### config.mk
export PLATFORM = asap7
export DESIGN_NAME = uart_8250_tx
export DESIGN_NICKNAME = d
export VERILOG_FILES = /design/src/rtl/uart_8250_tx.sv
export SDC_FILE = /design/constraint.sdc
export NUM_CORES = 1
export LEC_CHECK = 0
export ABC_AREA = 1
export ABC_CLOCK_PERIOD_IN_PS = 581
export BUFFER_PORTS_ARGS = -buffer_cell BUFx3_ASAP7_75t_R
export CORE_ASPECT_RATIO = 1.2
export CORE_MARGIN = 1
export CORE_UTILIZATION = 30
export CORNER = BC
export DETAILED_ROUTE_END_ITERATION = 7
export GPL_TIMING_DRIVEN = 0
export SLEW_MARGIN = 0
export SYNTH_ARGS = -nofsm -noshare
export SYNTH_HDL_FRONTEND = slang
export SYNTH_SLANG_ARGS = --single-unit
### constraint.sdc
# times in ps, capacitances in fF
create_clock -name CLK_I -period 581 [get_ports CLK_I]
set_input_delay 87.15 -clock CLK_I [delete_from_list [all_inputs] [get_ports CLK_I]]
set_output_delay 87.15 -clock CLK_I [all_outputs]
set_load 2 [all_outputs]
### src/rtl/uart_8250_tx.sv
// 8250-compatible UART transmit engine: pops bytes from the TX FIFO
// and serialises them with LCR framing and 16x divisor-latch timing.
`timescale 1ns/1ps
module uart_8250_tx #(
    parameter int OVERSAMPLE = 16
) (
    input  logic        CLK_I,
    input  logic        RST_I,
    input  logic [15:0] divisor_i,
    input  logic [7:0]  lcr_i,
    input  logic [7:0]  tx_data_i,
    input  logic        tx_valid_i,
    output logic        tx_ready_o,
    output logic        txd_o,
    output logic        tx_busy_o
);

    localparam int TW = $clog2(2 * OVERSAMPLE);
    localparam logic [TW-1:0] T_BIT  = TW'(OVERSAMPLE - 1);
    localparam logic [TW-1:0] T_1P5  = TW'(OVERSAMPLE + OVERSAMPLE / 2 - 1);
    localparam logic [TW-1:0] T_2    = TW'(2 * OVERSAMPLE - 1);

    typedef enum logic [2:0] {
        S_IDLE,
        S_START,
        S_DATA,
        S_PARITY,
        S_STOP
    } state_t;

    state_t        state_q, state_n;
    logic [15:0]   presc_q, presc_n;
    logic [TW-1:0] tick_q, tick_n;
    logic [2:0]    bidx_q, bidx_n;
    logic [7:0]    shreg_q, shreg_n;
    logic [3:0]    lcr_q, lcr_n;
    logic [15:0]   div_q, div_n;
    logic          par_q, par_n;
    logic          txd_q, txd_n;
    logic          rdy_en_q;

    logic          accept;
    logic          tick;
    logic          bit_end;
    logic          lvl;
    logic [TW-1:0] last_tick;
    logic [2:0]    last_bit;
    logic [7:0]    mask;
    logic          xr;
    logic          unused_dlab;

    assign unused_dlab = lcr_i[7];

    assign tx_ready_o = (state_q == S_IDLE) && rdy_en_q;
    assign tx_busy_o  = (state_q != S_IDLE);
    assign txd_o      = txd_q;
    assign accept     = tx_valid_i && tx_ready_o;

    assign last_bit = 3'd4 + {1'b0, lcr_q[1:0]};
    assign mask     = 8'hFF >> (2'd3 - lcr_i[1:0]);
    assign xr       = ^(tx_data_i & mask);

    always_comb begin
        last_tick = T_BIT;
        if (state_q == S_STOP && lcr_q[2]) begin
            last_tick = (lcr_q[1:0] == 2'b00) ? T_1P5 : T_2;
        end
    end

    always_comb begin
        state_n = state_q;
        presc_n = presc_q;
        tick_n  = tick_q;
        bidx_n  = bidx_q;
        shreg_n = shreg_q;
        lcr_n   = lcr_q;
        div_n   = div_q;
        par_n   = par_q;
        tick    = 1'b0;
        bit_end = 1'b0;
        lvl     = 1'b1;

        if (state_q == S_IDLE) begin
            if (accept) begin
                state_n = S_START;
                shreg_n = tx_data_i;
                lcr_n   = lcr_i[3:0];
                div_n   = (divisor_i == 16'd0) ? 16'd1 : divisor_i;
                presc_n = '0;
                tick_n  = '0;
                bidx_n  = '0;
                // parity resolved now so stick/even/odd need not be kept
                par_n   = lcr_i[5] ? ~lcr_i[4] : ~(lcr_i[4] ^ xr);
            end
        end else begin
            if (presc_q == div_q - 16'd1) begin
                presc_n = '0;
                tick    = 1'b1;
            end else begin
                presc_n = presc_q + 16'd1;
            end
            if (tick) begin
                if (tick_q == last_tick) begin
                    tick_n  = '0;
                    bit_end = 1'b1;
                end else begin
                    tick_n = tick_q + TW'(1);
                end
            end
        end

        if (bit_end) begin
            unique case (state_q)
                S_START: begin
                    state_n = S_DATA;
                    bidx_n  = '0;
                end
                S_DATA: begin
                    if (bidx_q == last_bit) begin
                        state_n = lcr_q[3] ? S_PARITY : S_STOP;
                    end else begin
                        bidx_n  = bidx_q + 3'd1;
                        shreg_n = shreg_q >> 1;
                    end
                end
                S_PARITY: state_n = S_STOP;
                S_STOP:   state_n = S_IDLE;
                default:  state_n = S_IDLE;
            endcase
        end

        unique case (state_n)
            S_START:  lvl = 1'b0;
            S_DATA:   lvl = shreg_n[0];
            S_PARITY: lvl = par_n;
            default:  lvl = 1'b1;
        endcase
    end

    // break is live: it masks the line without touching frame timing
    assign txd_n = ~lcr_i[6] & lvl;

    always_ff @(posedge CLK_I or negedge RST_I) begin
        if (!RST_I) begin
            state_q  <= S_IDLE;
            presc_q  <= '0;
            tick_q   <= '0;
            bidx_q   <= '0;
            shreg_q  <= '0;
            lcr_q    <= '0;
            div_q    <= '0;
            par_q    <= 1'b0;
            txd_q    <= 1'b1;
            rdy_en_q <= 1'b0;
        end else begin
            state_q  <= state_n;
            presc_q  <= presc_n;
            tick_q   <= tick_n;
            bidx_q   <= bidx_n;
            shreg_q  <= shreg_n;
            lcr_q    <= lcr_n;
            div_q    <= div_n;
            par_q    <= par_n;
            txd_q    <= txd_n;
            rdy_en_q <= 1'b1;
        end
    end

endmodule

==> flow_summary_export.csv, run 1 <==
group,metric,value,unit
outcome,outcome,"complete, no violations",
detailed_routing,viasPerCell,5.91,
pwr,power_density,3370,nW/um^2
detailed_routing,routed_wl,1.26,mm
detailed_routing,remaining_drc_errors,0,
logic_synthesis,ys_top_cells_by_count,"INVx1, NAND2x1, NOR2x1",
global_routing,grt-busiest-layer,"M3",
placement,port_buffers,36,
hold_path,hold_end,"tick_q[2]",
die,die_y,18.0,um
layout,antenna_cells,0,
placement,routabilityCongestion,0.524,
pwr,p_switching,75.2,uW
pwr,power_frac_clock,0.450,
setup_path,critPathLaunchType,"flop",
clocking,hold_buffers,0,
pwr,p_sw_frac,0.297,
logic_synthesis,yosys_most_used_dff,"DFFASRHQNx1",
layout,nets,634,
pwr,intPower,178,uW
timing,finClkSkew,3.48,ps
clocking,cts_max_path_buffers,2,
global_routing,m3_usage,0.142,
timing,fmax,2980,MHz
timing,rsz0062_at_grt,"no",
logic_synthesis,ys_ff_latch,58,
detailed_routing,dr.pass1.iters,4,
detailed_routing,drtIter0Drc,62,
timing,min_period,336,ps
clocking,postCtsSetupBuffers,0,
detailed_routing,postRouteAntennaNets,0,
setup_path,ff2ff_path_depth,13,
pwr,pwr-share-comb,0.090,
clocking,root_buffer,"BUFx4",
hold_path,min-delay-start,"tick_q[2]",
clocking,cts_sinks,58,
setup_path,reg2reg_setup_slack,245,ps
die,dieWidth,15.4,um
logic_synthesis,synth.most_common_cell,"INVx1",
timing,hold_viol,0,
timing,finalSetupViolCount,0,
clocking,clock_latency,47,ps
logic_synthesis,yosysTopAreaCell,"DFFASRHQNx1",
logic_synthesis,syn-cell-area,64.3,um^2
setup_path,rr_startpoint,"div_q[0]",
logic_synthesis,synth_warnings,1,
global_routing,grt_start_max_net_pins,59,
global_routing,grt_pass1_vias,4327,
run,cap_viol_max_count,0,
die,ios,38,
layout,area_delta_synth_final,16.7,%
setup_path,crit_fanout,10,
logic_synthesis,synthTopCellsByArea,"DFFASRHQNx1, NAND2x1, NOR2x1",
setup_path,reg2reg_to,"presc_q[7]",
pwr,seqPwrFrac,0.460,
global_routing,grt_pass1_wl,2.08,mm
global_routing,overflow,0,
die,dieArea,277,um^2
die,initial_utilization,0.303,
die,rows,59,
pwr,leakage,45.5,nW
timing,relSlewSlack,0.559,
clocking,numCtsBuffers,9,
logic_synthesis,avgSynthCellArea,0.130,um^2
pwr,ir_drop,0.979,mV
timing,fin_crit_sh,0.578,
timing,setup_tns,0,ps
detailed_routing,wl_per_cell,1.75,um
clocking,cts_tree,"done",
setup_path,path_class,"reg -> reg",
global_routing,use_m2,0.110,
placement,dp_hpwl,1.05,mm
setup_path,crit_required,614,ps
setup_path,end_kind,"flop",
timing,holdWs,38.0,ps
logic_synthesis,async_reset_ff_frac,1.00,
setup_path,arrival,369,ps
logic_synthesis,synth_top_cell_area_share,0.342,
timing,worstMarginPinSlew,141,ps
hold_path,holdCritPathClass,"reg -> reg",
clocking,ctsResizeCount,0,
detailed_routing,vias,4268,
logic_synthesis,yosysUniqueCellTypes,35,
clocking,clkTransAtPathRegs,16,ps
global_routing,grtUsageTotal,0.0588,
clocking,cts-htree-levels,3,
global_routing,grtUsagem4,0.0142,
hold_path,hold_depth,1,
logic_synthesis,syn-instance-count,494,
logic_synthesis,ys_seq_area_frac,0.342,
timing,slew_viol_final,0,
layout,drive_gt1_frac,0.235,
die,coreArea,212,um^2
==> kinds of logic after synthesis <==
| logic type | count (synthesis) | share of synthesized area |
|---|---|---|
| simple gates | 208 | 0.329 |
| xor+xnor | 35 | 0.0879 |
| other cells | 1 | 0.000680 |
| buf+inv | 95 | 0.0762 |
| compound gates | 97 | 0.164 |
| flops | 58 | 0.342 |
==> flip-flops by register name (all words and copies together), names as in the netlist <==
name,count
state_q,3
presc_q,16
div_q,16
rdy_en_q,1
bidx_q,3
shreg_q,8
txd_o,1
par_q,1
tick_q,5
lcr_q,4
==> area by class of cell <==
cell class	instances	area [um^2]
clock buffers	10	1.09
tie cells	59	2.58
clock inverters	6	0.496
flip-flops and latches	58	22.0
repair buffers	36	3.15
well taps	118	3.44
inverters	77	3.40
plain buffers	18	1.50
fillers	1045	137
multi-input cells	340	37.4
==> layer usage <==
metal | wire (um) | vias up
M1 | - | 1726
M2 | 423 | 2371
M3 | 754 | 142
M4 | 63 | 29
M5 | 22 | 0
M6 | 0 | 0
M7 | 0 | -
==> worst max-delay path by stage <==
| stage | slack [ps] | end | from |
|---|---|---|---|
| final | 245 | presc_q[7] | div_q[0] |
| after global routing | 233 | presc_q[7] | div_q[0] |
| after CTS | 244 | presc_q[7] | div_q[0] |
| after detailed placement | 247 | presc_q[7] | div_q[0] |
| after global placement | 250 | presc_q[7] | div_q[0] |
| after floorplan | 279 | shreg_q[7] | div_q[0] |
==> cell usage in the layout, fill, tap and decap left out, drive strengths merged <==
master     instances
AND2              14
AND3              26
AND4               1
AO21              34
AO22               1
AO32               5
AOI21             13
AOI22              7
BUF               64
DFFASRHQN         58
INV               83
NAND2             68
NAND3             16
NOR2              66
NOR3               6
OA21               3
OA211              3
OAI21             29
OAI22              2
OR2                1
OR3                1
OR4                4
OR5                5
TIEHI             59
XNOR2             11
XOR2              24
==> critical path: stages (launching register included) <==
cell and delay [ps]:
DFFASRHQNx1 64, NAND2x2 32, NOR2x2 33, NAND2x2 21, NOR2x2 13, NAND2x1 12
XOR2x1 19, NOR2x1 10, NAND2x1 13, NOR2x2 13, NAND2x1 22, AO21x2 22
BUFx4f 18, OA211x2 22
==> through the flow <==
stage	area, um^2	util	std cells	total power, mW	setup WS, ps
6_report	75.0	0.353	722	0.253	245
5_1_grt	75.0	0.353	722	0.261	233
4_1_cts	75.0	0.353	722	0.255	244
3_5_place_dp	73.5	0.346	706	0.142	247
3_3_place_gp	73.5	0.346	706	0.142	250
2_1_floorplan	66.9	-	552	0.130	279
==> power groups by stage <==
stage	clock network (mW)	logic [mW]	registers [mW]
after floorplan	0	0.0109	0.119
after global placement	0	0.0226	0.120
after detailed placement	0	0.0228	0.120
after CTS	0.116	0.0228	0.116
after global routing	0.121	0.0239	0.116
final	0.114	0.0228	0.116
No activity file was read; power rests on OpenSTA's default activity.
==> run 2, diff against run 1 <==
Settings changed: ABC_CLOCK_PERIOD_IN_PS 581 to 310.
Clock period 581 ps to 310 ps, I/O delays scaled along.
==> run 2 against run 1 <==
Against the previous run: via count increased by 2.6%; clock power increased by 88%; design area increased by 4.5%; sequential cell count unchanged; critical path type unchanged; critical endpoint is now shreg_q[6]; largest power group unchanged; highest routed layer unchanged.
==> flow_summary_export.csv, run 2 (synthesis results as in run 1) <==
group,metric,value,unit
setup_path,arrival,331,ps
layout,nets,668,
layout,final_cell_mix,"INVx1, BUFx3, NAND2x1, NOR2x1, TIEHIx1",
die,coreArea,212,um^2
layout,nFillCells,1054,
clocking,cts_max_path_buffers,2,
timing,setup_ws,10.5,ps
placement,routabilityCongestion,0.524,
timing,hold_viol,0,
timing,finalSetupViolCount,0,
placement,dp_hpwl,1.05,mm
timing,worstMarginPinSlew,140,ps
layout,antenna_cells,0,
outcome,outcome,"complete, no violations",
layout,top_regs,"div_q (16), presc_q (16), shreg_q (8)",
detailed_routing,wl_per_cell,1.74,um
global_routing,grt_pass1_vias,4378,
die,rows,59,
pwr,power,475,uW
layout,post-route-util,0.369,
die,dieArea,277,um^2
detailed_routing,vias,4381,
detailed_routing,viasPerCell,5.79,
clocking,cts_tree,"done",
die,die_y,18.0,um
clocking,clkTransAtPathRegs,18,ps
detailed_routing,dr.pass1.iters,4,
layout,multi_input_comb_area,37.6,um^2
setup_path,end_kind,"flop",
layout,final_common_cell,"INVx1",
clocking,root_buffer,"BUFx4",
timing,finClkSkew,3.25,ps
setup_path,critPathLaunchType,"flop",
global_routing,grtUsageTotal,0.0598,
global_routing,overflow,0,
run,cap_viol_max_count,0,
die,ios,38,
detailed_routing,remaining_drc_errors,0,
hold_path,holdCritPathClass,"in -> reg",
global_routing,grt_start_max_net_pins,59,
timing,fin_crit_sh,0.966,
setup_path,path_class,"reg -> reg",
pwr,ir_drop,1.83,mV
pwr,power_density,6060,nW/um^2
clocking,clock_latency,47,ps
clocking,cts_sinks,58,
timing,relSlewSlack,0.563,
layout,drive_gt1_frac,0.281,
pwr,leakage,50.2,nW
timing,fmax,3340,MHz
global_routing,grt_pass1_wl,2.11,mm
detailed_routing,routed_wl,1.31,mm
layout,register_area,22.0,um^2
clocking,cts-htree-levels,3,
clocking,numCtsBuffers,9,
detailed_routing,drtIter0Drc,57,
placement,dp_slack,-23.7,ps
placement,port_buffers,36,
timing,slew_viol_final,0,
die,initial_utilization,0.303,
detailed_routing,postRouteAntennaNets,0,
die,dieWidth,15.4,um
setup_path,crit_required,342,ps
setup_path,crit_fanout,6,
timing,min_period,299,ps
layout,area_delta_synth_final,21.9,%
-- run 2: cell count changes in the layout (fill, tap and decap cells not counted) --
cell | before | now
BUFx3 | 36 | 65
BUFx6f | 2 | 6
NAND2x1 | 61 | 59
NAND2x2 | 7 | 9
BUFx2 | 15 | 16
NOR2x1 | 60 | 59
NOR2x2 | 6 | 7
-- run 2: power by group --
part           switching, mW  internal, mW  total (mW)
combinational         0.0227        0.0201      0.0429
sequential         0.0000770         0.218       0.218
clock                  0.119        0.0949       0.214
-- run 2: final cells by class --
| type | count | area share |
|---|---|---|
| multi-input cells | 340 | 0.479 |
| tie cells | 59 | 0.0329 |
| clock buffers | 10 | 0.0139 |
| repair buffers | 70 | 0.0809 |
| plain buffers | 18 | 0.0192 |
| flip-flops and latches | 58 | 0.280 |
| clock inverters | 6 | 0.00632 |
| well taps | 118 | 0.0439 |
| inverters | 77 | 0.0433 |
-- run 2: path summary, 6_finish.rpt --
check / from / endpoint / slack, ps / cells after the start
max in group asynchronous: RST_I / txd_o / 234 / 1
min in group asynchronous: RST_I / shreg_q[5] / 18 / 1
worst max register to register: div_q[1] / shreg_q[6] / 11 / 15
worst min-delay path: lcr_i[2] / lcr_q[2] / 10 / 2
worst min register to register: tick_q[2] / tick_q[2] / 38 / 1
worst max-delay path: div_q[1] / shreg_q[6] / 11 / 15
-- run 2: per-stage QoR --
stage | TNS (ps) | cells | instance area (um^2) | hold WS (ps)
floorplan | 0 | 552 | 66.9 | 20.7
global placement | -275 | 706 | 73.5 | 37.8
detailed placement | -368 | 706 | 73.5 | 38.0
CTS | 0 | 731 | 76.0 | 0.797
global route | -0.657 | 756 | 78.4 | 7.57
finish | 0 | 756 | 78.4 | 10.3
-- run 2: per-layer routing --
metal / vias to the layer above / routed length [um] / GRT usage
M7: - / 0 / 0
M6: 0 / 0 / 0
M5: 0 / 20 / 0.0145
M4: 26 / 65 / 0.0142
M3: 141 / 792 / 0.145
M2: 2421 / 434 / 0.112
M1: 1793 / - / -
-- run 2: repair_timing --
action | in CTS | in global routing
endpoints found under the setup margin | 32 | 22
endpoints found under the hold margin | 0 | 1
hold buffers | 0 | 1
resized for setup | 2 | 2
setup buffers | 9 | 24
pin swaps | 3 | 12
-- run 2: critical path, stage by stage, from the launching register on --
cell	delay, ps
DFFASRHQNx1	44
BUFx6f	17
NAND2x2	15
NOR2x2	24
BUFx3	23
AOI21x1	12
NAND2x1	9
NAND2x1	11
NOR2x1	10
NAND2x1	11
NOR2x1	13
NAND2x2	16
NOR3x2	20
AO21x1	21
BUFx2	22
OAI21x1	12
==> run 3, diff against run 2 <==
Settings changed: MAX_ROUTING_LAYER from default to M5.
==> run 3 against run 2 <==
Against the previous run: wire length shrank 0.30%; critical path depth is the same; sequential power is essentially flat; register-to-register slack is essentially flat; non-clock buffer count is the same; worst setup slack gained 0.32 ps.
==> flow_summary_export.csv, run 3 (synthesis results as in run 1) <==
group,metric,value,unit
layout,nFillCells,1054,
hold_path,holdCritPathClass,"in -> reg",
pwr,power,474,uW
setup_path,critPathLaunchType,"flop",
hold_path,min-delay-start,"lcr_i[2]",
layout,final_common_cell,"INVx1",
setup_path,path_common_cell,"NOR2x2",
layout,nets,668,
die,dieArea,277,um^2
die,dieWidth,15.4,um
setup_path,crit_path_start,"div_q[1]",
setup_path,crit_path_top_delay_cell,"DFFASRHQNx1",
setup_path,arrival,340,ps
pwr,power_density,6050,nW/um^2
timing,finClkSkew,3.19,ps
run,cap_viol_max_count,0,
die,coreArea,212,um^2
global_routing,grt_pass1_vias,4383,
clocking,cts_tree,"done",
timing,fin_crit_sh,0.965,
setup_path,end_kind,"flop",
detailed_routing,routed_wl,1.31,mm
timing,min_period,299,ps
die,ios,38,
setup_path,rr_startpoint,"div_q[1]",
timing,slew_viol_final,0,
layout,post-route-util,0.369,
global_routing,grt_start_max_net_pins,59,
setup_path,crit_fanout,7,
detailed_routing,viasPerCell,5.88,
setup_path,path_class,"reg -> reg",
die,rows,59,
layout,top_regs,"div_q (16), presc_q (16), shreg_q (8)",
placement,dp_slack,-23.8,ps
outcome,outcome,"complete, no violations",
clocking,numCtsBuffers,9,
timing,finalSetupViolCount,0,
die,die_y,18.0,um
clocking,clkTransAtPathRegs,17,ps
clocking,clock_latency,47,ps
timing,relSlewSlack,0.552,
clocking,root_buffer,"BUFx4",
pwr,ir_drop,1.83,mV
setup_path,max_stage_delay,44,ps
setup_path,crit_chain,"BUFx6f -> NAND2x2 -> NOR2x2 -> NAND2x2 -> NOR2x2 -> NAND2x1 -> XOR2x1 -> NOR2x1 -> NAND2x1 -> NOR2x2 -> NAND3x2 -> NOR2x2 -> BUFx6f -> AOI22x1 -> OAI21x1",
detailed_routing,wl_per_cell,1.73,um
setup_path,crit_required,351,ps
clocking,cts-htree-levels,3,
layout,drive_gt1_frac,0.281,
pwr,leakage,50.2,nW
detailed_routing,dr.pass1.iters,2,
timing,hold_viol,0,
global_routing,grtUsageTotal,0.0779,
clocking,cts_max_path_buffers,2,
clocking,cts_sinks,58,
timing,worstMarginPinSlew,144,ps
detailed_routing,drtIter0Drc,55,
layout,antenna_cells,0,
detailed_routing,remaining_drc_errors,0,
layout,area_delta_synth_final,21.9,%
timing,setup_ws,10.8,ps
detailed_routing,postRouteAntennaNets,0,
layout,final_cell_mix,"INVx1, BUFx3, NAND2x1, NOR2x1, TIEHIx1",
placement,port_buffers,36,
global_routing,grt_pass1_wl,2.10,mm
global_routing,overflow,0,
timing,fmax,3340,MHz
placement,dp_hpwl,1.05,mm
detailed_routing,vias,4444,
die,initial_utilization,0.303,
placement,routabilityCongestion,0.565,
[run 3: power breakdown]
part	total, mW	internal, mW	leakage [nW]	switching, mW
sequential	0.218	0.218	7.09	0.0000770
clock	0.213	0.0949	1.20	0.119
combinational	0.0430	0.0201	41.9	0.0228
total	0.474	0.333	50.2	0.141
[run 3: through the flow]
step	hold slack (ps)	cell area (um^2)	std cells	TNS, ps
floorplan	20.7	66.9	552	0
global placement	37.8	73.5	706	-279
detailed placement	38.0	73.5	706	-371
CTS	0.772	76.0	731	0
global route	7.31	78.4	756	-0.678
finish	10.4	78.4	756	0
[run 3: critical path: cells and delay by family, from the launching register on]
kind | cells | cell delay [ps]
XOR/XNOR | 1 | 19
AND/OR/NAND/NOR | 10 | 167
flip-flops | 1 | 44
buffers and inverters | 2 | 35
AO/OA/AOI/OAI | 2 | 22
[run 3: path summary, 6_finish.rpt]
path | to | slack [ps] | cells after the start
setup / recovery | shreg_q[2] | 11 | 15
hold / removal | lcr_q[2] | 10 | 2
setup reg to reg | shreg_q[2] | 11 | 15
hold reg to reg | tick_q[2] | 38 | 1
max in group asynchronous | txd_o | 231 | 1
min in group asynchronous | shreg_q[5] | 16 | 1
[run 3: layer usage]
metal	wire, um	GRT usage	share of wire	vias up
M6	0	-	0	0
M1	-	-	-	1793
M4	71	0.0138	0.054	35
M7	0	-	0	-
M3	781	0.144	0.60	168
M5	28	0.0162	0.021	0
M2	428	0.112	0.33	2448
[run 3: layout make-up]
cell class                      instances  area (um^2)  share of cell area
Multi-Input combinational cell        340         37.6               0.479
Clock buffer                           10         1.09              0.0139
Inverter                               77         3.40              0.0433
Timing Repair Buffer                   70         6.34              0.0809
Sequential cell                        58         22.0               0.280
Tie cell                               59         2.58              0.0329
Clock inverter                          6        0.496             0.00632
Buffer                                 18         1.50              0.0192
Tap cell                              118         3.44              0.0439
[run 3: repair_timing]
item | 4_1_cts | 5_1_grt
pin swaps | 3 | 12
endpoints found under the hold margin | 0 | 1
setup buffers | 9 | 24
resized for setup | 2 | 2
hold buffers | 0 | 1
endpoints found under the setup margin | 32 | 22
